==> config.mk <==
export PLATFORM = ihp-sg13g2
export DESIGN_NAME = pc_unit
export DESIGN_NICKNAME = d
export VERILOG_FILES = /design/src/rtl/pc_unit.sv
export SDC_FILE = /design/constraint.sdc
export NUM_CORES = 1
export LEC_CHECK = 0
export BUFFER_PORTS_ARGS = -buffer_cell sg13g2_buf_2
export CORE_ASPECT_RATIO = 0.8
export CORE_MARGIN = 17
export CORE_UTILIZATION = 55
export DETAILED_ROUTE_END_ITERATION = 7
export PLACE_DENSITY = 0.76
export REMOVE_ABC_BUFFERS = 1
export SETUP_SLACK_MARGIN = 0.05
export SYNTH_ARGS = -nofsm -noshare
export SYNTH_HDL_FRONTEND = slang
export SYNTH_SLANG_ARGS = --single-unit
==> constraint.sdc <==
create_clock -name clk -period 4.2 [get_ports clk]
set_input_delay 0.42 -clock clk [delete_from_list [all_inputs] [get_ports clk]]
set_output_delay 0.42 -clock clk [all_outputs]
set_load 0.1 [all_outputs]
==> src/rtl/pc_unit.sv <==
// pc_unit: registered program counter with increment, absolute jump,
// signed relative branch, stall, and call/return through an internal
// return-address stack. All outputs come from registers or from
// registered state only; there is no combinational input-to-output path.
module pc_unit #(
    parameter int                ADDR_W     = 16,
    parameter int                STEP       = 1,
    parameter logic [ADDR_W-1:0] RESET_ADDR = '0,
    parameter int                OFF_W      = 8,
    parameter int                RAS_DEPTH  = 4,
    localparam int               CNT_W      = $clog2(RAS_DEPTH + 1)
) (
    input  logic              clk,
    input  logic              rst,
    input  logic              next,
    input  logic              stall,
    input  logic              jump,
    input  logic              branch,
    input  logic              call,
    input  logic              ret,
    input  logic [ADDR_W-1:0] addr_in,
    input  logic [OFF_W-1:0]  offset,
    output logic [ADDR_W-1:0] addr_out,
    output logic [CNT_W-1:0]  ras_count,
    output logic              ras_empty,
    output logic              ras_full,
    output logic              err
);

    localparam int IDX_W = $clog2(RAS_DEPTH);

    logic [ADDR_W-1:0] pc;
    logic [CNT_W-1:0]  cnt;
    logic              err_q;
    logic [ADDR_W-1:0] ras_mem [RAS_DEPTH];

    logic [ADDR_W-1:0] pc_step;
    logic [ADDR_W-1:0] pc_branch;
    logic              stk_empty;
    logic              stk_full;
    logic [IDX_W-1:0]  push_idx;
    logic [IDX_W-1:0]  top_idx;
    logic              do_push;

    // Sums wrap modulo 2^ADDR_W; the offset cast sign-extends it first.
    assign pc_step   = pc + ADDR_W'(STEP);
    assign pc_branch = pc + ADDR_W'($signed(offset));

    assign stk_empty = (cnt == '0);
    assign stk_full  = (cnt == CNT_W'(RAS_DEPTH));

    // Indices are only used when in range (push needs !full, pop needs !empty).
    assign push_idx = IDX_W'(cnt);
    assign top_idx  = IDX_W'(cnt - CNT_W'(1));

    // A push happens only when call is the winning command and there is room.
    assign do_push = !rst && !stall && !ret && call && !stk_full;

    // Stack storage: contents above the count are never read, so no reset.
    always_ff @(posedge clk) begin
        if (do_push)
            ras_mem[push_idx] <= pc_step;
    end

    // PC, stack count and sticky error, in command priority order.
    always_ff @(posedge clk) begin
        if (rst) begin
            pc    <= RESET_ADDR;
            cnt   <= '0;
            err_q <= 1'b0;
        end else if (!stall) begin
            if (ret) begin
                if (stk_empty) begin
                    err_q <= 1'b1;
                end else begin
                    pc  <= ras_mem[top_idx];
                    cnt <= cnt - CNT_W'(1);
                end
            end else if (call) begin
                pc <= addr_in;
                if (stk_full)
                    err_q <= 1'b1;
                else
                    cnt <= cnt + CNT_W'(1);
            end else if (jump) begin
                pc <= addr_in;
            end else if (branch) begin
                pc <= pc_branch;
            end else if (next) begin
                pc <= pc_step;
            end
        end
    end

    assign addr_out  = pc;
    assign ras_count = cnt;
    assign ras_empty = stk_empty;
    assign ras_full  = stk_full;
    assign err       = err_q;

endmodule

==> ihp-sg13g2_excerpts/config.mk <==
# Excerpt of ihp-sg13g2/config.mk
# A value set with ?= is a default, which the design's own settings replace.
export DONT_USE_CELLS += \
sg13g2_lgcp_1 \
sg13g2_sighold \
sg13g2_slgcp_1 \
sg13g2_dfrbp_2
export MIN_ROUTING_LAYER    ?= Metal2
export MAX_ROUTING_LAYER    ?= Metal5
==> ihp-sg13g2_excerpts/tech.lef <==
# Excerpt of ihp-sg13g2/lef/sg13g2_tech.lef
LAYER Metal2
  TYPE ROUTING ;
  DIRECTION VERTICAL ;
  PITCH 0.48 ;
  WIDTH 0.20 ;
END Metal2
LAYER Metal3
  TYPE ROUTING ;
  DIRECTION HORIZONTAL ;
  PITCH 0.42 ;
  WIDTH 0.20 ;
END Metal3
LAYER Metal4
  TYPE ROUTING ;
  DIRECTION VERTICAL ;
  PITCH 0.48 ;
  WIDTH 0.20 ;
END Metal4
LAYER Metal5
  TYPE ROUTING ;
  DIRECTION HORIZONTAL ;
  PITCH 0.42 ;
  WIDTH 0.20 ;
END Metal5
# Excerpt of ihp-sg13g2/lef/sg13g2_stdcell.lef
SITE CoreSite
  CLASS CORE ;
  SIZE 0.48 BY 3.78 ;
END CoreSite
==> ihp-sg13g2_excerpts/setRC.tcl <==
# Excerpt of ihp-sg13g2/setRC.tcl
# Resistance in kohm and capacitance in pF, per um of wire. Final timing uses extracted values instead.
set_layer_rc -layer Metal2 -resistance 2.53519E-03 -capacitance 1.69121E-04
set_layer_rc -layer Metal3 -resistance 1.54329E-03 -capacitance 1.82832E-04
set_layer_rc -layer Metal4 -resistance 6.31424E-04 -capacitance 1.66454E-04
set_layer_rc -layer Metal5 -resistance 6.84051E-04 -capacitance 8.57431E-05
set_wire_rc -signal -resistance 2.07259E-03 -capacitance 1.73072E-04
set_wire_rc -clock -resistance 2.48603E-03 -capacitance 1.44812E-04
==> ihp-sg13g2_excerpts/cells.lib <==
/* Excerpt of the cell library that the flow read, with its values unchanged. Cells: for some kinds
   of gate, the type with the most instances after synthesis (run 1). It also covers part of the
   worst setup path after synthesis (run 1). Some of that path's arcs have their delay table, in
   full. Of an arc's conditions, only those that set its delay on the path are kept. The other
   tables are samples, cut to their first index points. Everything else is left out. */
/* ihp-sg13g2/lib/sg13g2_stdcell_typ_1p20V_25C.lib */
library (sg13g2_stdcell_typ_1p20V_25C) {
  delay_model : table_lookup;
  capacitive_load_unit (1,pf);
  leakage_power_unit : "1pW";
  time_unit : "1ns";
  voltage_unit : "1V";
  nom_temperature : 25;
  nom_voltage : 1.2;
  operating_conditions (sg13g2_stdcell_typ_1p20V_25C) {
    process : 1;
    temperature : 25;
    voltage : 1.2;
  }
  lu_table_template (TIMING_DELAY_7x7ds1) {
    variable_1 : input_net_transition;
    variable_2 : total_output_net_capacitance;
  }
  power_lut_template (passive_POWER_7x1ds1) {
    variable_1 : input_transition_time;
  }
  cell (sg13g2_a21o_1) {
    area : 12.7008;
    pin (X) {
      direction : "output";
      function : "((A1*A2)+B1)";
      timing () {
        related_pin : "A2";
        timing_sense : positive_unate;
        timing_type : combinational;
        when : "!B1";
        cell_rise (TIMING_DELAY_7x7ds1) {
          index_1 ("0.0186, 0.0966, 0.174, 0.3294, 0.6408, 1.263, 2.5074");
          index_2 ("0.001, 0.0234, 0.039, 0.0648, 0.108, 0.18, 0.3");
          values ( \
            "0.0846909, 0.155278, 0.199183, 0.271057, 0.390935, 0.59023, 0.922085", \
            "0.117911, 0.188922, 0.232824, 0.304773, 0.424575, 0.62442, 0.95584", \
            "0.142171, 0.214277, 0.258252, 0.330322, 0.450171, 0.649512, 0.981379", \
            "0.17877, 0.252846, 0.296815, 0.3688, 0.488619, 0.687889, 1.01985", \
            "0.232075, 0.311295, 0.355585, 0.427341, 0.546953, 0.74658, 1.07855", \
            "0.304253, 0.394796, 0.439326, 0.510855, 0.629981, 0.829792, 1.16153", \
            "0.400099, 0.509819, 0.556676, 0.629451, 0.749362, 0.949057, 1.28164" \
          );
        }
      }
    }
    pin (A1) {
      direction : "input";
      capacitance : 0.00271758;
      rise_capacitance : 0.00270998;
      fall_capacitance : 0.00272519;
    }
    pin (A2) {
      direction : "input";
      capacitance : 0.00280734;
      rise_capacitance : 0.00285139;
      fall_capacitance : 0.00276328;
    }
    pin (B1) {
      direction : "input";
      capacitance : 0.00263163;
      rise_capacitance : 0.00269596;
      fall_capacitance : 0.00256731;
    }
  }
  cell (sg13g2_buf_1) {
    area : 7.2576;
    cell_leakage_power : 110.317;
    pin (X) {
      direction : "output";
      function : "A";
    }
    pin (A) {
      direction : "input";
      capacitance : 0.00226339;
      rise_capacitance : 0.00229273;
      fall_capacitance : 0.00223405;
    }
  }
  cell (sg13g2_dfrbpq_1) {
    area : 48.9888;
    cell_leakage_power : 510.516;
    pin (Q) {
      direction : "output";
      function : "IQ";
    }
    pin (CLK) {
      direction : "input";
      capacitance : 0.00276968;
      rise_capacitance : 0.00296935;
      fall_capacitance : 0.00253673;
      internal_power () {
        rise_power (passive_POWER_7x1ds1) {
          index_1 ("0.0186, 0.0966");
          values ( \
            "0.0110468, 0.0106605" \
          );
        }
      }
    }
    pin (D) {
      direction : "input";
      capacitance : 0.00141962;
      rise_capacitance : 0.00140953;
      fall_capacitance : 0.00142972;
    }
    pin (RESET_B) {
      direction : "input";
      capacitance : 0.00508666;
      rise_capacitance : 0.00509659;
      fall_capacitance : 0.00507838;
    }
    ff (IQ,IQN) {
      clear : "RESET_B'";
      clocked_on : "CLK";
      next_state : "D";
    }
  }
  cell (sg13g2_inv_1) {
    area : 5.4432;
    pin (Y) {
      direction : "output";
      function : "!(A)";
      timing () {
        related_pin : "A";
        timing_sense : negative_unate;
        timing_type : combinational;
        cell_rise (TIMING_DELAY_7x7ds1) {
          index_1 ("0.0186, 0.0966, 0.174, 0.3294, 0.6408, 1.263, 2.5074");
          index_2 ("0.001, 0.0234, 0.039, 0.0648, 0.108, 0.18, 0.3");
          values ( \
            "0.0205647, 0.0848969, 0.128137, 0.199515, 0.318905, 0.518173, 0.849492", \
            "0.0398334, 0.127379, 0.172342, 0.243951, 0.363448, 0.563548, 0.894211", \
            "0.0494593, 0.16103, 0.211237, 0.285953, 0.405855, 0.604919, 0.93662", \
            "0.06145, 0.213087, 0.276414, 0.363301, 0.491278, 0.693125, 1.02497", \
            "0.0755205, 0.288689, 0.374069, 0.487653, 0.64212, 0.86334, 1.20383", \
            "0.0904964, 0.386189, 0.508826, 0.663145, 0.869187, 1.1435, 1.52963", \
            "0.103076, 0.507299, 0.680755, 0.904929, 1.19043, 1.56201, 2.05537" \
          );
        }
      }
    }
    pin (A) {
      direction : "input";
      capacitance : 0.00286745;
      rise_capacitance : 0.0029192;
      fall_capacitance : 0.00281571;
    }
  }
  cell (sg13g2_nand2_1) {
    area : 7.2576;
    cell_leakage_power : 81.2456;
    pin (Y) {
      direction : "output";
      function : "!(A*B)";
    }
    pin (A) {
      direction : "input";
      capacitance : 0.00288593;
      rise_capacitance : 0.00292764;
      fall_capacitance : 0.00284422;
    }
    pin (B) {
      direction : "input";
      capacitance : 0.00297812;
      rise_capacitance : 0.00309603;
      fall_capacitance : 0.0028602;
    }
  }
  cell (sg13g2_nand2b_1) {
    area : 9.072;
    pin (Y) {
      direction : "output";
      function : "!(!A_N*B)";
      timing () {
        related_pin : "B";
        timing_sense : negative_unate;
        timing_type : combinational;
        cell_fall (TIMING_DELAY_7x7ds1) {
          index_1 ("0.0186, 0.0966, 0.174, 0.3294, 0.6408, 1.263, 2.5074");
          index_2 ("0.001, 0.0234, 0.039, 0.0648, 0.108, 0.18, 0.3");
          values ( \
            "0.0378554, 0.132506, 0.196462, 0.302053, 0.478916, 0.773413, 1.26427", \
            "0.0611691, 0.167966, 0.232847, 0.338875, 0.515902, 0.81089, 1.30158", \
            "0.0754259, 0.198831, 0.266945, 0.37446, 0.551809, 0.846785, 1.33795", \
            "0.0940075, 0.24977, 0.326231, 0.441276, 0.622631, 0.918241, 1.40941", \
            "0.118875, 0.329258, 0.423382, 0.556032, 0.754215, 1.0608, 1.55492", \
            "0.15409, 0.447406, 0.570418, 0.737968, 0.97323, 1.31611, 1.83709", \
            "0.205912, 0.609021, 0.783527, 1.00924, 1.31097, 1.72908, 2.32408" \
          );
        }
      }
    }
    pin (A_N) {
      direction : "input";
      capacitance : 0.00224218;
      rise_capacitance : 0.0022721;
      fall_capacitance : 0.00221226;
    }
    pin (B) {
      direction : "input";
      capacitance : 0.00302537;
      rise_capacitance : 0.00314371;
      fall_capacitance : 0.00290704;
    }
  }
  cell (sg13g2_nor2_1) {
    area : 7.2576;
    cell_leakage_power : 82.9235;
    pin (Y) {
      direction : "output";
      function : "!(A+B)";
    }
    pin (A) {
      direction : "input";
      capacitance : 0.00304068;
      rise_capacitance : 0.00301218;
      fall_capacitance : 0.00306918;
    }
    pin (B) {
      direction : "input";
      capacitance : 0.00291906;
      rise_capacitance : 0.00299277;
      fall_capacitance : 0.00284534;
    }
  }
  cell (sg13g2_o21ai_1) {
    area : 9.072;
    cell_leakage_power : 126.64;
    pin (Y) {
      direction : "output";
      function : "!((A1+A2)*B1)";
    }
    pin (A1) {
      direction : "input";
      capacitance : 0.00337155;
      rise_capacitance : 0.00346418;
      fall_capacitance : 0.00327892;
    }
    pin (A2) {
      direction : "input";
      capacitance : 0.0033406;
      rise_capacitance : 0.00352754;
      fall_capacitance : 0.00315366;
    }
    pin (B1) {
      direction : "input";
      capacitance : 0.00320963;
      rise_capacitance : 0.00329962;
      fall_capacitance : 0.00311964;
    }
  }
}
# Yosys cells after proc, flatten, opt, wreduce, memory -nomap -nowiden
# Memory sizes are Yosys's and may differ from the RTL's.
# Cells that the tools add are included.
dict set report classes {
  addsub 4
  muxes 16
  bitwise_logic 1
  reduce_logical 15
  n_eq_ne 4
}
# operator count
set op_table {}
lappend op_table {{16-bit two-way mux} 6}
lappend op_table {{16-bit by 1-bit adder with 16-bit output (second input constant)} 1}
lappend op_table {{16-bit adder} 1}
lappend op_table {{3-bit two-way mux} 4}
lappend op_table {{4-bit AND reduction} 2}
lappend op_table {{1-bit two-way mux} 6}
lappend op_table {{5-bit nonzero test} 1}
lappend op_table {{1-bit logical AND} 4}
lappend op_table {{1-bit logical NOT} 4}
lappend op_table {{2-bit inequality test (second input constant)} 2}
lappend op_table {{2-bit nonzero test} 2}
lappend op_table {{3-bit by 1-bit adder with 3-bit output (second input constant)} 1}
lappend op_table {{3-bit == test (second input constant)} 1}
lappend op_table {{3-bit logical NOT} 1}
lappend op_table {{3-bit AND reduction} 1}
lappend op_table {{3-bit by 1-bit subtractor with 3-bit output (second input constant)} 1}
lappend op_table {{2-bit by 1-bit inequality test with 1-bit output (second input constant)} 1}
lappend op_table {{1-bit NOT} 1}
dict set report word_totals {
  memories 1
  in_bits 32
  mem_bits_rw 64
  elab_cells 44
  ff_bits 20
  output_inout_bits 22
}
# name depth word_bits read_ports rd_ports_with_merged_regs wr line_no
set mem_list {}
lappend mem_list {ras_mem 4 16 1 0 1 35} ;# logic [ADDR_W-1:0] ras_mem [RAS_DEPTH];

# Longest topological paths before layout
# Gate-level depths: netlist (run 1).
dict set report logic_depth {
  ltp_word 7
  ltp_mapped 11
  depth_no_buf 8
}

# Least setup slack after synthesis (run 1)
# Ideal clock, no wire load.
dict set report synth_timing {
  kind {register to register}
  from {register cnt[0], in the netlist ras_count[0]}
  to {register pc[10], in the netlist addr_out[10]}
  required_ps 4061
  arrival_time_ps 1799
  n_path_buf 2
  path_stages_with_launch 11
  setup_time_ps 139
  setup_slack_ps 2262
  cell_sequence {dfrbpq_1 -> buf_2 -> nor2_1 -> nand2b_1 -> inv_1 -> a21o_1 -> buf_2 -> a22oi_1 -> inv_1 -> a221oi_1 -> a221oi_1}
}
dict set report synth_between {
  elab_cells_between_ends 7
}
# element line_no
set synth_lines {}
lappend synth_lines {{start: declaration} 33} ;# logic [CNT_W-1:0] cnt;
lappend synth_lines {{start signal: assignment} 77} ;# cnt <= cnt - CNT_W'(1);
lappend synth_lines {{start signal: assignment} 84} ;# cnt <= cnt + CNT_W'(1);
lappend synth_lines {{3-bit logical NOT} 49} ;# assign stk_empty = (cnt == '0);
lappend synth_lines {{net ras_empty} 25} ;# output logic ras_empty,
lappend synth_lines {{2-bit inequality test (no source line)} --}
lappend synth_lines {{3-bit AND reduction (no source line)} --}
lappend synth_lines {{end signal: assignment} 76} ;# pc <= ras_mem[top_idx];
lappend synth_lines {{end signal: assignment} 80} ;# pc <= addr_in;
lappend synth_lines {{end signal: assignment} 86} ;# pc <= addr_in;
lappend synth_lines {{end: declaration} 32} ;# logic [ADDR_W-1:0] pc;
# The timed path passes the listed nets, and every way through them passes these cells. The select of a mux whose other input is x is not followed.
# A chain may end at the register's enable or synchronous reset.

# Final worst setup path (run 1)
dict set report layout_timing {
  from {register pc[3], in the netlist addr_out[3]}
  to {register pc[15], in the netlist addr_out[15]}
}
dict set report layout_between {
  elab_chain_cells 6
  elab_cells_between_ends 7
}
# element line_no
set layout_rtl {}
lappend layout_rtl {{16-bit by 1-bit adder with 16-bit output} 46} ;# assign pc_step = pc + ADDR_W'(STEP);
lappend layout_rtl {{16-bit two-way mux} 89} ;# end else if (next) begin
lappend layout_rtl {{16-bit two-way mux *} 87} ;# end else if (branch) begin
lappend layout_rtl {{16-bit two-way mux *} 85} ;# end else if (jump) begin
lappend layout_rtl {{16-bit two-way mux *} 79} ;# end else if (call) begin
lappend layout_rtl {{16-bit two-way mux *} 72} ;# if (ret) begin
# Every way passes the cells marked *; elsewhere a longest branch is shown, timed or not. The select of a mux whose other input is x is not followed.

# Use of the excerpt's cells after synthesis (run 1)
# cell_type count area_um2
set synth_cell_usage {}
lappend synth_cell_usage {o21ai_1 104 943.5}
lappend synth_cell_usage {nand2_1 95 689.5}
lappend synth_cell_usage {dfrbpq_1 84 4115.1}
lappend synth_cell_usage {buf_1 40 290.3}
lappend synth_cell_usage {nor2_1 40 290.3}
lappend synth_cell_usage {inv_1 19 103.4}
lappend synth_cell_usage {nand2b_1 7 63.5}
lappend synth_cell_usage {a21o_1 5 63.5}
lappend synth_cell_usage {{other types (25)} 210 2844.4}
lappend synth_cell_usage {{all cells} 604 9403.4}

# Slew, load and delay along the worst setup path after synthesis (run 1)
# Ideal clock, no wire load.
dict set report synth_launch {
  kind {register to register}
  launch_clock_arrival_ns 0.0000
}
# cell_type pins edges input_transition_ns load_pF arc_delay_ns
set synth_arcs {}
lappend synth_arcs {dfrbpq_1 CLK->Q rise->fall 0.0000 0.1026 0.3755}
lappend synth_arcs {buf_2 A->X fall->fall 0.3150 0.0241 0.1866}
lappend synth_arcs {nor2_1 A->Y fall->rise 0.0586 0.0094 0.1046}
lappend synth_arcs {nand2b_1 B->Y rise->fall 0.0999 0.0150 0.1289}
lappend synth_arcs {inv_1 A->Y fall->rise 0.1037 0.1153 0.3877}
lappend synth_arcs {a21o_1 A2->X rise->rise 0.4703 0.0027 0.2086}
lappend synth_arcs {buf_2 A->X rise->rise 0.0368 0.0238 0.0998}
lappend synth_arcs {a22oi_1 A2->Y rise->fall 0.0597 0.0058 0.0853}
lappend synth_arcs {inv_1 A->Y fall->rise 0.0790 0.0029 0.0426}
lappend synth_arcs {a221oi_1 C1->Y rise->fall 0.0327 0.0030 0.0345}
lappend synth_arcs {a221oi_1 A2->Y fall->rise 0.0776 0.0014 0.1452}
dict set report synth_path_end {
  arrival_time_ns 1.7991
  required_ns 4.0614
  setup_slack_ns 2.2622
}

==> results of run 1 <==
==> layer usage <==
metal   vias up  track usage
Metal4        6     0.007456
Metal1     2396            -
Metal2     2185       0.2630
Metal5        -            0
Metal3      194       0.1679
==> worst register-to-register path, delay by kind of cell (launching register included) <==
family	cells	stage delay, ns
and+or+nand+nor	6	0.85
xor gates and xnor gates	1	0.29
buffers and inverters	1	0.19
DFF	1	0.28
AOI/OAI and AO/OA	1	0.06
==> Yosys cell counts (all sizes together) <==
master	instances	area share
o21ai	104	0.10
nand2	95	0.073
dfrbpq	84	0.44
buf	59	0.054
nor2	41	0.032
xnor2	27	0.042
a21oi	25	0.024
inv	19	0.011
a22oi	16	0.018
mux4	16	0.065
nor3	14	0.014
nand3	13	0.013
or2	12	0.012
mux2	8	0.015
nor2b	8	0.0077
nand2b	7	0.0068
xor2	7	0.011
a221oi	6	0.0093
nand4	6	0.0069
nor4	6	0.0069
a21o	5	0.0068
and2	5	0.0048
and3	5	0.0068
nand3b	5	0.0068
or4	5	0.0077
or3	3	0.0041
and4	2	0.0031
tiehi	1	0.00077
==> cells by family (layout without fill, tap and decap cells) <==
| family | after synthesis | in the layout | share of synthesized area |
|---|---|---|---|
| multiplexers | 24 | 24 | 0.08027 |
| XOR/XNOR | 34 | 34 | 0.05248 |
| AO/OA/AOI/OAI | 156 | 156 | 0.1589 |
| other | 1 | 84 | 0.0007718 |
| flip-flops | 84 | 84 | 0.4376 |
| AND/OR/NAND/NOR | 227 | 227 | 0.2045 |
| buffers and inverters | 78 | 152 | 0.06541 |
==> placed cells by master (no fill, tap or decap), types with 2 or more instances in the layout <==
master           Yosys  final
sg13g2_o21ai_1     104    104
sg13g2_nand2_1      95     95
sg13g2_dfrbpq_1     84     84
sg13g2_tiehi         1     84
sg13g2_buf_2        15     53
sg13g2_buf_1        40     51
sg13g2_nor2_1       40     40
sg13g2_inv_1        19     31
sg13g2_xnor2_1      27     27
sg13g2_a21oi_1      25     25
sg13g2_a22oi_1      16     16
sg13g2_mux4_1       16     16
sg13g2_buf_16        0     16
sg13g2_nor3_1       14     14
sg13g2_nand3_1      13     13
sg13g2_or2_1        12     12
sg13g2_nor2b_1       8      8
sg13g2_mux2_1        8      8
sg13g2_nand2b_1      7      7
sg13g2_xor2_1        7      7
sg13g2_nand4_1       6      6
sg13g2_a221oi_1      6      6
sg13g2_nor4_1        6      6
sg13g2_nand3b_1      5      5
sg13g2_and2_1        5      5
sg13g2_a21o_1        5      5
sg13g2_or4_1         5      5
sg13g2_and3_1        4      4
sg13g2_or3_1         3      3
sg13g2_and4_1        2      2
==> state kept, by name, indices dropped and copies added, names as in the netlist <==
register	cells
ras_mem	64
addr_out	16
ras_count	3
err	1
==> through the flow <==
| step | instances | instance area [um^2] | hold WS, ns | util | total power [mW] |
|---|---|---|---|---|---|
| after global placement | 732 | 10350 | 0.2708 | 0.6273 | 1.518 |
| after detailed placement | 732 | 10350 | 0.2758 | 0.6273 | 1.528 |
| final | 761 | 11160 | 0.2747 | 0.6767 | 2.374 |
| after CTS | 761 | 11160 | 0.2619 | 0.6767 | 2.381 |
| after floorplan | 628 | 9495 | 0.2622 | - | 1.436 |
| after global routing | 761 | 11160 | 0.2466 | 0.6767 | 2.452 |
==> cell type report <==
class / count / area [um^2]
Sequential cell: 84 / 4115
Clock buffer: 17 / 749.3
Inverter: 19 / 103.4
Multi-Input combinational cell: 441 / 4667
Tie cell: 84 / 609.6
Timing Repair Buffer: 104 / 851.0
Fill cell: 802 / 5333
Clock inverter: 12 / 65.32
==> power by group through the flow <==
stage / clock [mW] / sequential (mW) / combinational, mW
6_report: 0.849 / 1.20 / 0.326
5_1_grt: 0.896 / 1.20 / 0.353
4_1_cts: 0.860 / 1.20 / 0.323
3_5_place_dp: 0 / 1.21 / 0.320
3_3_place_gp: 0 / 1.20 / 0.313
2_1_floorplan: 0 / 1.26 / 0.175
==> how the worst min path moves through the flow <==
stage | endpoint | slack (ns) | cells after the start
after CTS | err | 0.26 | 2
after detailed placement | ras_mem[0][4] | 0.28 | 2
final | err | 0.27 | 2
after global routing | err | 0.25 | 2
after global placement | ras_mem[2][7] | 0.27 | 2
after floorplan | ras_mem[0][10] | 0.26 | 2
==> flow_metrics.env, run 1 <==
export IMPL_status="complete, but fails checks"
export IMPL_violations="max-fanout violations"
export IMPL_reg2reg_to="addr_out[15]"
export IMPL_die_height_um=151.0
export IMPL_synth_seq_cells=84
export IMPL_wl_metal3_mm=9.381
export IMPL_maxCapViolCount=0
export IMPL_critPathRequiredTime_ns=4.37
export IMPL_finish_net_count=783
export IMPL_post_cts_setup_buffers=0
export IMPL_max_clock_path_buffers=2
export IMPL_worst_setup_path_type="reg2reg"
export IMPL_worst_hold_startpoint="rst"
export IMPL_crit_path_buffers_inverters=1
export IMPL_io_pins=54
export IMPL_critical_path_arrival_ns=1.98
export IMPL_cp_top_family="simple AND/OR/NAND/NOR gates"
export IMPL_synth_seq_area_share=0.4376
export IMPL_grt_start_max_net_pins=17
export IMPL_die_area_mm2=0.02720
export IMPL_timing_final_hold_violations=0
export IMPL_postCtsResizedCells=0
export IMPL_clock_root_buffer="sg13g2_buf_8"
export IMPL_power_combinational_fraction=0.138
export IMPL_syn_avg_cell_area_um2=15.57
export IMPL_finalClockSkew_ns=0.004138
export IMPL_vdd_ir_drop_worst_mv=1.790
export IMPL_grtUsageTotal=0.1059
export IMPL_place_congestion=0.5616
export IMPL_grt_pass1_vias=4792
export IMPL_reg2reg_setup_slack_ns=2.39
export IMPL_timing_critical_path_mode_cell="sg13g2_nor2_1"
export IMPL_total_cts_buffers=17
export IMPL_tns_ns=0
export IMPL_share_seq_of_total_power=0.505
export IMPL_timing_hold_worst_class="in2reg"
export IMPL_slew_of_the_pin_with_the_lowest_slew_margin_ns=0.3827
export IMPL_initial_core_util=0.5702
export IMPL_antenna_diode_count=0
export IMPL_fin_ws_ns=2.389
export IMPL_maxUsedRoutingLayer="Metal5"
export IMPL_final_period_minus_worst_setup_slack_ns=1.811
export IMPL_final_antenna_net_count=0
export IMPL_post_synth_instance_area_mm2=0.009404
export IMPL_sw_frac=0.2152
export IMPL_total_leakage_power_nw=393.7
export IMPL_path_cells="and4_1, and3_2, nand3_1, buf_1, nor2_1, xnor2_1, nor4_1, nor2_1, a21oi_1"
export IMPL_ff2ff_path_depth=9
export IMPL_timing_critical_path_depth=9
export IMPL_routed_via_count=4781
export IMPL_routed_via_density=6.283
export IMPL_share_clk_of_total_power=0.358
export IMPL_num_rows=30
export IMPL_drt_first_iter_violations=417
export IMPL_ctsHoldBuffers=0
export IMPL_dp_hpwl_mm=16.21
export IMPL_cts_max_level=4
export IMPL_rsz_0062_raised_after_global_routing="no"
export IMPL_setup_viol=0
export IMPL_die_w_um=180.2
export IMPL_net_switching_power_mw=0.5108
export IMPL_io_buffer_count=53
export IMPL_cts_tree="built"
export IMPL_num_tap_cells=0
export IMPL_layout_drive_gt1_share=0.09461
export IMPL_power_density_mw_per_mm2=212.7
export IMPL_worstSetupStartpointType="flip-flop"
export IMPL_preCtsSetupSlack_ns=2.266
export IMPL_maxClockFrequency_mhz=552.1
export IMPL_yosysWarningCount=1
export IMPL_route_metal4_wl_mm=1.071
export IMPL_crit_path_end_kind="flip-flop"
export IMPL_area_delta_synth_final_pct=18.68
export IMPL_drc_errors=0
export IMPL_maxSlewViolCount=0
export IMPL_routed_wl_mm=20.64
export IMPL_synthDistinctLibCells=33
export IMPL_antenna_violations_before_repair=0
export IMPL_worst_path_max_fanout=8
export IMPL_power_report_internal_total_mw=1.863
export IMPL_path_clk_slew_ns=0.03
export IMPL_clock_sinks=84
export IMPL_drv_fanout=1
export IMPL_gr_total_overflow=0
export IMPL_slowest_delay_ns=0.29
export IMPL_wire_per_inst_um=27.13
export IMPL_worst_setup_path_startpoint="addr_out[3]"
export IMPL_core_mm2=0.01649
export IMPL_postSynthCellCount=604
export IMPL_firstDrtPassIters=5
export IMPL_clock_latency_ns=0.29
export IMPL_routedLengthmetal2_mm=10.18
export IMPL_grt_pass1_wl_mm=32.53
export IMPL_slew_limit_headroom=0.8474
export IMPL_r2r_path_start="addr_out[3]"
export IMPL_crit_end="addr_out[15]"
export IMPL_layout_worst_path_cycle_share=0.4313
export IMPL_cpMaxStageDelayCell="sg13g2_xnor2_1"
Note: power is estimated with default switching activity, not from simulation.
==> run 2, diff against run 1 <==
clock period = 1.77 ns   (was 4.2 ns; I/O delays follow)
==> flow_metrics.env, run 2 (same netlist as run 1, synthesis figures left out) <==
export IMPL_routed_wl_mm=20.72
export IMPL_crit_end="addr_out[10]"
export IMPL_total_leakage_power_nw=386.2
export IMPL_area_delta_synth_final_pct=20.35
export IMPL_grt_pass1_wl_mm=32.90
export IMPL_routed_via_density=6.407
export IMPL_layout_worst_path_cycle_share=0.9175
export IMPL_io_buffer_count=53
export IMPL_r2r_path_start="addr_out[5]"
export IMPL_clock_root_buffer="sg13g2_buf_8"
export IMPL_io_pins=54
export IMPL_leading_cell_types_in_the_layout_fill_and_taps_excluded="sg13g2_o21ai_1, sg13g2_nand2_1, sg13g2_dfrbpq_1, sg13g2_tiehi, sg13g2_buf_1"
export IMPL_antenna_diode_count=0
export IMPL_slowest_delay_ns=0.25
export IMPL_sw_frac=0.2147
export IMPL_status="complete, but fails checks"
export IMPL_routed_via_count=5004
export IMPL_critPathRequiredTime_ns=1.92
export IMPL_clock_sinks=84
export IMPL_share_clk_of_total_power=0.356
export IMPL_net_switching_power_mw=1.211
export IMPL_setup_viol=0
export IMPL_num_tap_cells=0
export IMPL_grt_pass1_vias=5025
export IMPL_worst_path_max_fanout=8
export IMPL_grtUsageTotal=0.1060
export IMPL_cpMaxStageDelayCell="sg13g2_dfrbpq_1"
export IMPL_num_rows=30
export IMPL_reg2reg_to="addr_out[10]"
export IMPL_finalClockSkew_ns=0.006879
export IMPL_finalInstanceArea_mm2=0.01132
export IMPL_wire_per_inst_um=26.52
export IMPL_die_w_um=180.2
export IMPL_tns_ns=0
export IMPL_maxUsedRoutingLayer="Metal5"
export IMPL_ff2ff_path_depth=8
export IMPL_filler_cell_count=800
export IMPL_finish_net_count=803
export IMPL_preCtsSetupSlack_ns=0.09657
export IMPL_die_area_mm2=0.02720
export IMPL_path_cells="nor2_1, o21ai_1, and3_1, a22oi_1, mux2_1, xnor2_1, nand2_1, a221oi_1"
export IMPL_path_clk_slew_ns=0.03
export IMPL_reg2reg_setup_slack_ns=0.15
export IMPL_layout_drive_gt1_share=0.1012
export IMPL_slew_of_the_pin_with_the_lowest_slew_margin_ns=0.4009
export IMPL_worst_setup_path_type="reg2reg"
export IMPL_dp_hpwl_mm=16.10
export IMPL_detailed_place_area_mm2=0.01048
export IMPL_power_report_internal_total_mw=4.429
export IMPL_drc_errors=0
export IMPL_final_period_minus_worst_setup_slack_ns=1.624
export IMPL_rsz_0062_raised_after_global_routing="no"
export IMPL_total_cts_buffers=17
export IMPL_cts_tree="built"
export IMPL_drv_fanout=1
export IMPL_final_antenna_net_count=0
export IMPL_route_metal4_wl_mm=1.053
export IMPL_timing_final_hold_violations=0
export IMPL_routedLengthmetal2_mm=10.28
export IMPL_firstDrtPassIters=5
export IMPL_registers_top_by_ff_count="ras_mem"
export IMPL_ctsHoldBuffers=0
export IMPL_gr_total_overflow=0
export IMPL_clock_latency_ns=0.30
export IMPL_max_clock_path_buffers=2
export IMPL_violations="max-fanout violations"
export IMPL_mostFrequentLayoutCell="sg13g2_o21ai_1"
export IMPL_grt_start_max_net_pins=17
export IMPL_final_core_utilization=0.6862
export IMPL_maxCapViolCount=0
export IMPL_largest_register_ffs=64
export IMPL_power_combinational_fraction=0.139
export IMPL_vdd_ir_drop_worst_mv=4.800
export IMPL_cts_max_level=4
export IMPL_place_congestion=0.5106
export IMPL_timing_hold_ws_ns=0.07517
export IMPL_crit_path_end_kind="flip-flop"
export IMPL_wl_metal3_mm=9.348
export IMPL_initial_core_util=0.5702
export IMPL_maxSlewViolCount=0
export IMPL_power_density_mw_per_mm2=498.3
export IMPL_core_mm2=0.01649
export IMPL_worstSetupStartpointType="flip-flop"
export IMPL_fin_ws_ns=0.1460
export IMPL_share_seq_of_total_power=0.505
export IMPL_antenna_violations_before_repair=0
export IMPL_die_height_um=151.0
export IMPL_critical_path_arrival_ns=1.78
export IMPL_maxClockFrequency_mhz=615.8
export IMPL_slew_limit_headroom=0.8401
export IMPL_timing_hold_worst_class="in2reg"
export IMPL_worst_setup_path_startpoint="addr_out[5]"
export IMPL_drt_first_iter_violations=393
-- run 2: changes by cell type in the layout (fill, tap and decap cells not counted), sizes merged --
cell,delta
buf,+20
-- run 2: layout make-up --
cell class,instances,area (um^2),share of cell area
Multi-Input combinational cell,441,4668,0.4125
Sequential cell,84,4115,0.3636
Timing Repair Buffer,124,1007,0.08897
Clock buffer,17,749.3,0.06621
Tie cell,84,609.6,0.05386
Inverter,19,103.4,0.009138
Clock inverter,12,65.32,0.005771
-- run 2: per-stage QoR --
stage / total power, mW / std cells
6_report: 5.640 / 781
5_1_grt: 5.825 / 781
4_1_cts: 5.654 / 778
3_5_place_dp: 3.632 / 749
3_3_place_gp: 3.611 / 749
2_1_floorplan: 3.406 / 628
-- run 2: repair_timing --
action	4_1_cts	5_1_grt
setup buffers	0	3
setup endpoints to repair	0	18
resized for setup	0	2
-- run 2: how the worst min path moves through the flow --
| stage | from | to | slack [ns] | depth (start not counted) |
|---|---|---|---|---|
| floorplan | rst | addr_out[0] | 0.23 | 1 |
| global placement | ras_mem[0][13] | ras_mem[0][13] | 0.27 | 2 |
| detailed placement | ras_mem[0][8] | ras_mem[0][8] | 0.28 | 2 |
| CTS | rst | err | 0.06 | 2 |
| global route | rst | ras_count[2] | 0.06 | 2 |
| finish | rst | err | 0.08 | 2 |
-- run 2: power by group through the flow --
stage                     Sequential [mW]  Combinational [mW]  Clock (mW)
after floorplan                      2.99               0.415           0
after global placement               2.86               0.750           0
after detailed placement             2.87               0.764           0
after CTS                            2.85               0.771        2.04
after global routing                 2.86               0.847        2.12
final                                2.85               0.786        2.01
-- run 2: metal layers --
| metal | up-vias | global-route usage |
|---|---|---|
| Metal4 | 4 | 0.0005202 |
| Metal1 | 2427 | - |
| Metal5 | - | 0 |
| Metal3 | 209 | 0.1672 |
| Metal2 | 2364 | 0.2717 |
-- run 2: worst max-delay path, delay by kind of cell (launching register included) --
family                    cells  cell delay [ns]
AOI/OAI and AO/OA             3             0.50
xor gates and xnor gates      1             0.08
DFF                           1             0.25
muxes                         1             0.23
and+or+nand+nor               3             0.41
==> run 3, diff against run 2 <==
CELL_PAD_IN_SITES_DETAIL_PLACEMENT = 0   (was not set)
CELL_PAD_IN_SITES_GLOBAL_PLACEMENT = 1   (was not set)
CORE_UTILIZATION = 48   (was 55)
CTS_BUF_LIST = sg13g2_buf_16   (was not set)
PLACE_DENSITY = not set   (was 0.76)
PLACE_DENSITY_LB_ADDON = 0.1   (was not set)
==> flow_metrics.env, run 3 (same netlist as run 1, synthesis figures left out) <==
export IMPL_clock_latency_ns=0.22
export IMPL_antenna_violations_before_repair=0
export IMPL_die_area_mm2=0.03033
export IMPL_die_height_um=159.2
export IMPL_io_pins=54
export IMPL_cpMaxStageDelayCell="sg13g2_nor2_1"
export IMPL_routed_via_count=4714
export IMPL_num_rows=32
export IMPL_max_clock_path_buffers=2
export IMPL_crit_path_end_kind="flip-flop"
export IMPL_grt_pass1_vias=4839
export IMPL_finalInstanceArea_mm2=0.01140
export IMPL_dp_hpwl_mm=16.29
export IMPL_core_mm2=0.01887
export IMPL_final_core_utilization=0.6039
export IMPL_vdd_ir_drop_worst_mv=4.303
export IMPL_power_density_mw_per_mm2=498.3
export IMPL_grt_metal2_usage=0.2255
export IMPL_layout_drive_gt1_share=0.1019
export IMPL_timing_final_hold_violations=0
export IMPL_slew_of_the_pin_with_the_lowest_slew_margin_ns=0.4684
export IMPL_rsz_0062_raised_after_global_routing="no"
export IMPL_clock_sinks=84
export IMPL_mostFrequentLayoutCell="sg13g2_o21ai_1"
export IMPL_leading_cell_types_in_the_layout_fill_and_taps_excluded="sg13g2_o21ai_1, sg13g2_nand2_1, sg13g2_dfrbpq_1, sg13g2_tiehi, sg13g2_buf_1"
export IMPL_dpl_cell_count=753
export IMPL_grt_pass1_wl_mm=32.53
export IMPL_num_tap_cells=0
export IMPL_gr_total_overflow=0
export IMPL_timing_hold_worst_class="in2reg"
export IMPL_final_period_minus_worst_setup_slack_ns=1.617
export IMPL_routed_wl_mm=20.58
export IMPL_status="complete, but fails checks"
export IMPL_preCtsSetupSlack_ns=0.1502
export IMPL_clock_root_buffer="sg13g2_buf_16"
export IMPL_maxCapViolCount=0
export IMPL_total_cts_buffers=17
export IMPL_firstDrtPassIters=4
export IMPL_cts_tree="built"
export IMPL_path_cells="nor2_1, o21ai_1, and3_1, a22oi_1, xnor2_1, a21oi_1, mux2_1, nor4_1"
export IMPL_place_congestion=0.5086
export IMPL_worstSetupStartpointType="flip-flop"
export IMPL_io_buffer_count=53
export IMPL_critical_path_arrival_ns=1.69
export IMPL_maxClockFrequency_mhz=618.3
export IMPL_detailed_place_area_mm2=0.01053
export IMPL_drc_errors=0
export IMPL_finish_net_count=807
export IMPL_registers_top_by_ff_count="ras_mem"
export IMPL_finalClockSkew_ns=0.006757
export IMPL_initial_core_util=0.4984
export IMPL_totalPowerFinal_mw=5.678
export IMPL_die_w_um=190.5
export IMPL_metal4_usage=0.001597
export IMPL_layout_worst_path_cycle_share=0.9138
export IMPL_layout_cells_non_filler=785
export IMPL_largest_register_ffs=64
export IMPL_total_leakage_power_nw=521.8
export IMPL_worst_setup_path_type="reg2reg"
export IMPL_maxSlewViolCount=0
export IMPL_cts_max_level=4
export IMPL_grt_use_metal3=0.1528
export IMPL_slew_limit_headroom=0.8132
export IMPL_worst_path_max_fanout=8
export IMPL_violations="max-fanout violations"
export IMPL_filler_cell_count=1033
export IMPL_grt_start_max_net_pins=17
export IMPL_drt_first_iter_violations=344
export IMPL_fin_ws_ns=0.1526
export IMPL_wire_per_inst_um=26.22
export IMPL_ctsHoldBuffers=0
export IMPL_critPathRequiredTime_ns=1.84
export IMPL_area_delta_synth_final_pct=21.18
export IMPL_setup_viol=0
export IMPL_drv_fanout=1
export IMPL_routed_via_density=6.005
export IMPL_slowest_delay_ns=0.26
export IMPL_final_antenna_net_count=0
export IMPL_most_used_routing_layer="Metal2"
export IMPL_antenna_diode_count=0
export IMPL_grtUsageTotal=0.09309
export IMPL_path_clk_slew_ns=0.03
run 3: cell count changes in the layout (fill, tap and decap cells not counted):
cell / before / now
sg13g2_buf_1: 65 / 68
sg13g2_buf_2: 59 / 57
sg13g2_buf_4: 0 / 2
sg13g2_buf_16: 16 / 17
run 3: cell type report:
cell class | instances | area [um^2] | share of cell area
clock buffers | 17 | 771.1 | 0.06766
inverters | 19 | 103.4 | 0.009075
repair buffers | 128 | 1063 | 0.09330
tie cells | 84 | 609.6 | 0.05349
clock inverters | 12 | 65.32 | 0.005732
multi-input cells | 441 | 4668 | 0.4096
flip-flops and latches | 84 | 4115 | 0.3611
run 3: path summary, 6_finish.rpt:
path,to,slack (ns),from,cells past startpoint
worst min register to register,ras_mem[1][0],0.28,ras_mem[1][0],2
worst max register to register,addr_out[8],0.15,addr_out[5],8
worst min-delay path,addr_out[12],0.19,addr_in[12],3
worst max-delay path,addr_out[8],0.15,addr_out[5],8
run 3: power breakdown:
part	total, mW	internal [mW]	switching [mW]
clock	2.05	1.40	0.649
combinational	0.780	0.284	0.496
sequential	2.84	2.78	0.0657
total	5.68	4.47	1.21
run 3: repair_timing:
| action | 4_1_cts | 5_1_grt |
|---|---|---|
| resized for setup | 0 | 1 |
| setup buffers | 0 | 3 |
| setup endpoints to repair | 0 | 4 |
run 3: worst max-delay path, delay by kind of cell (launching register included):
kind             cells  cell delay, ns
AND/OR/NAND/NOR      3            0.47
AO/OA/AOI/OAI        3            0.47
flip-flops           1            0.24
multiplexers         1            0.18
XOR/XNOR             1            0.12
run 3: through the flow:
stage	hold WS [ns]	setup TNS (ns)
after floorplan	0.2297	-41.20
after global placement	0.2716	0
after detailed placement	0.2759	0
after CTS	0.1778	0
after global routing	0.1993	0
final	0.1877	0
run 3: routing by layer:
layer	wire [um]	vias to the layer above
Metal5	21	-
Metal4	765	2
Metal3	9304	126
Metal2	10490	2158
Metal1	-	2428
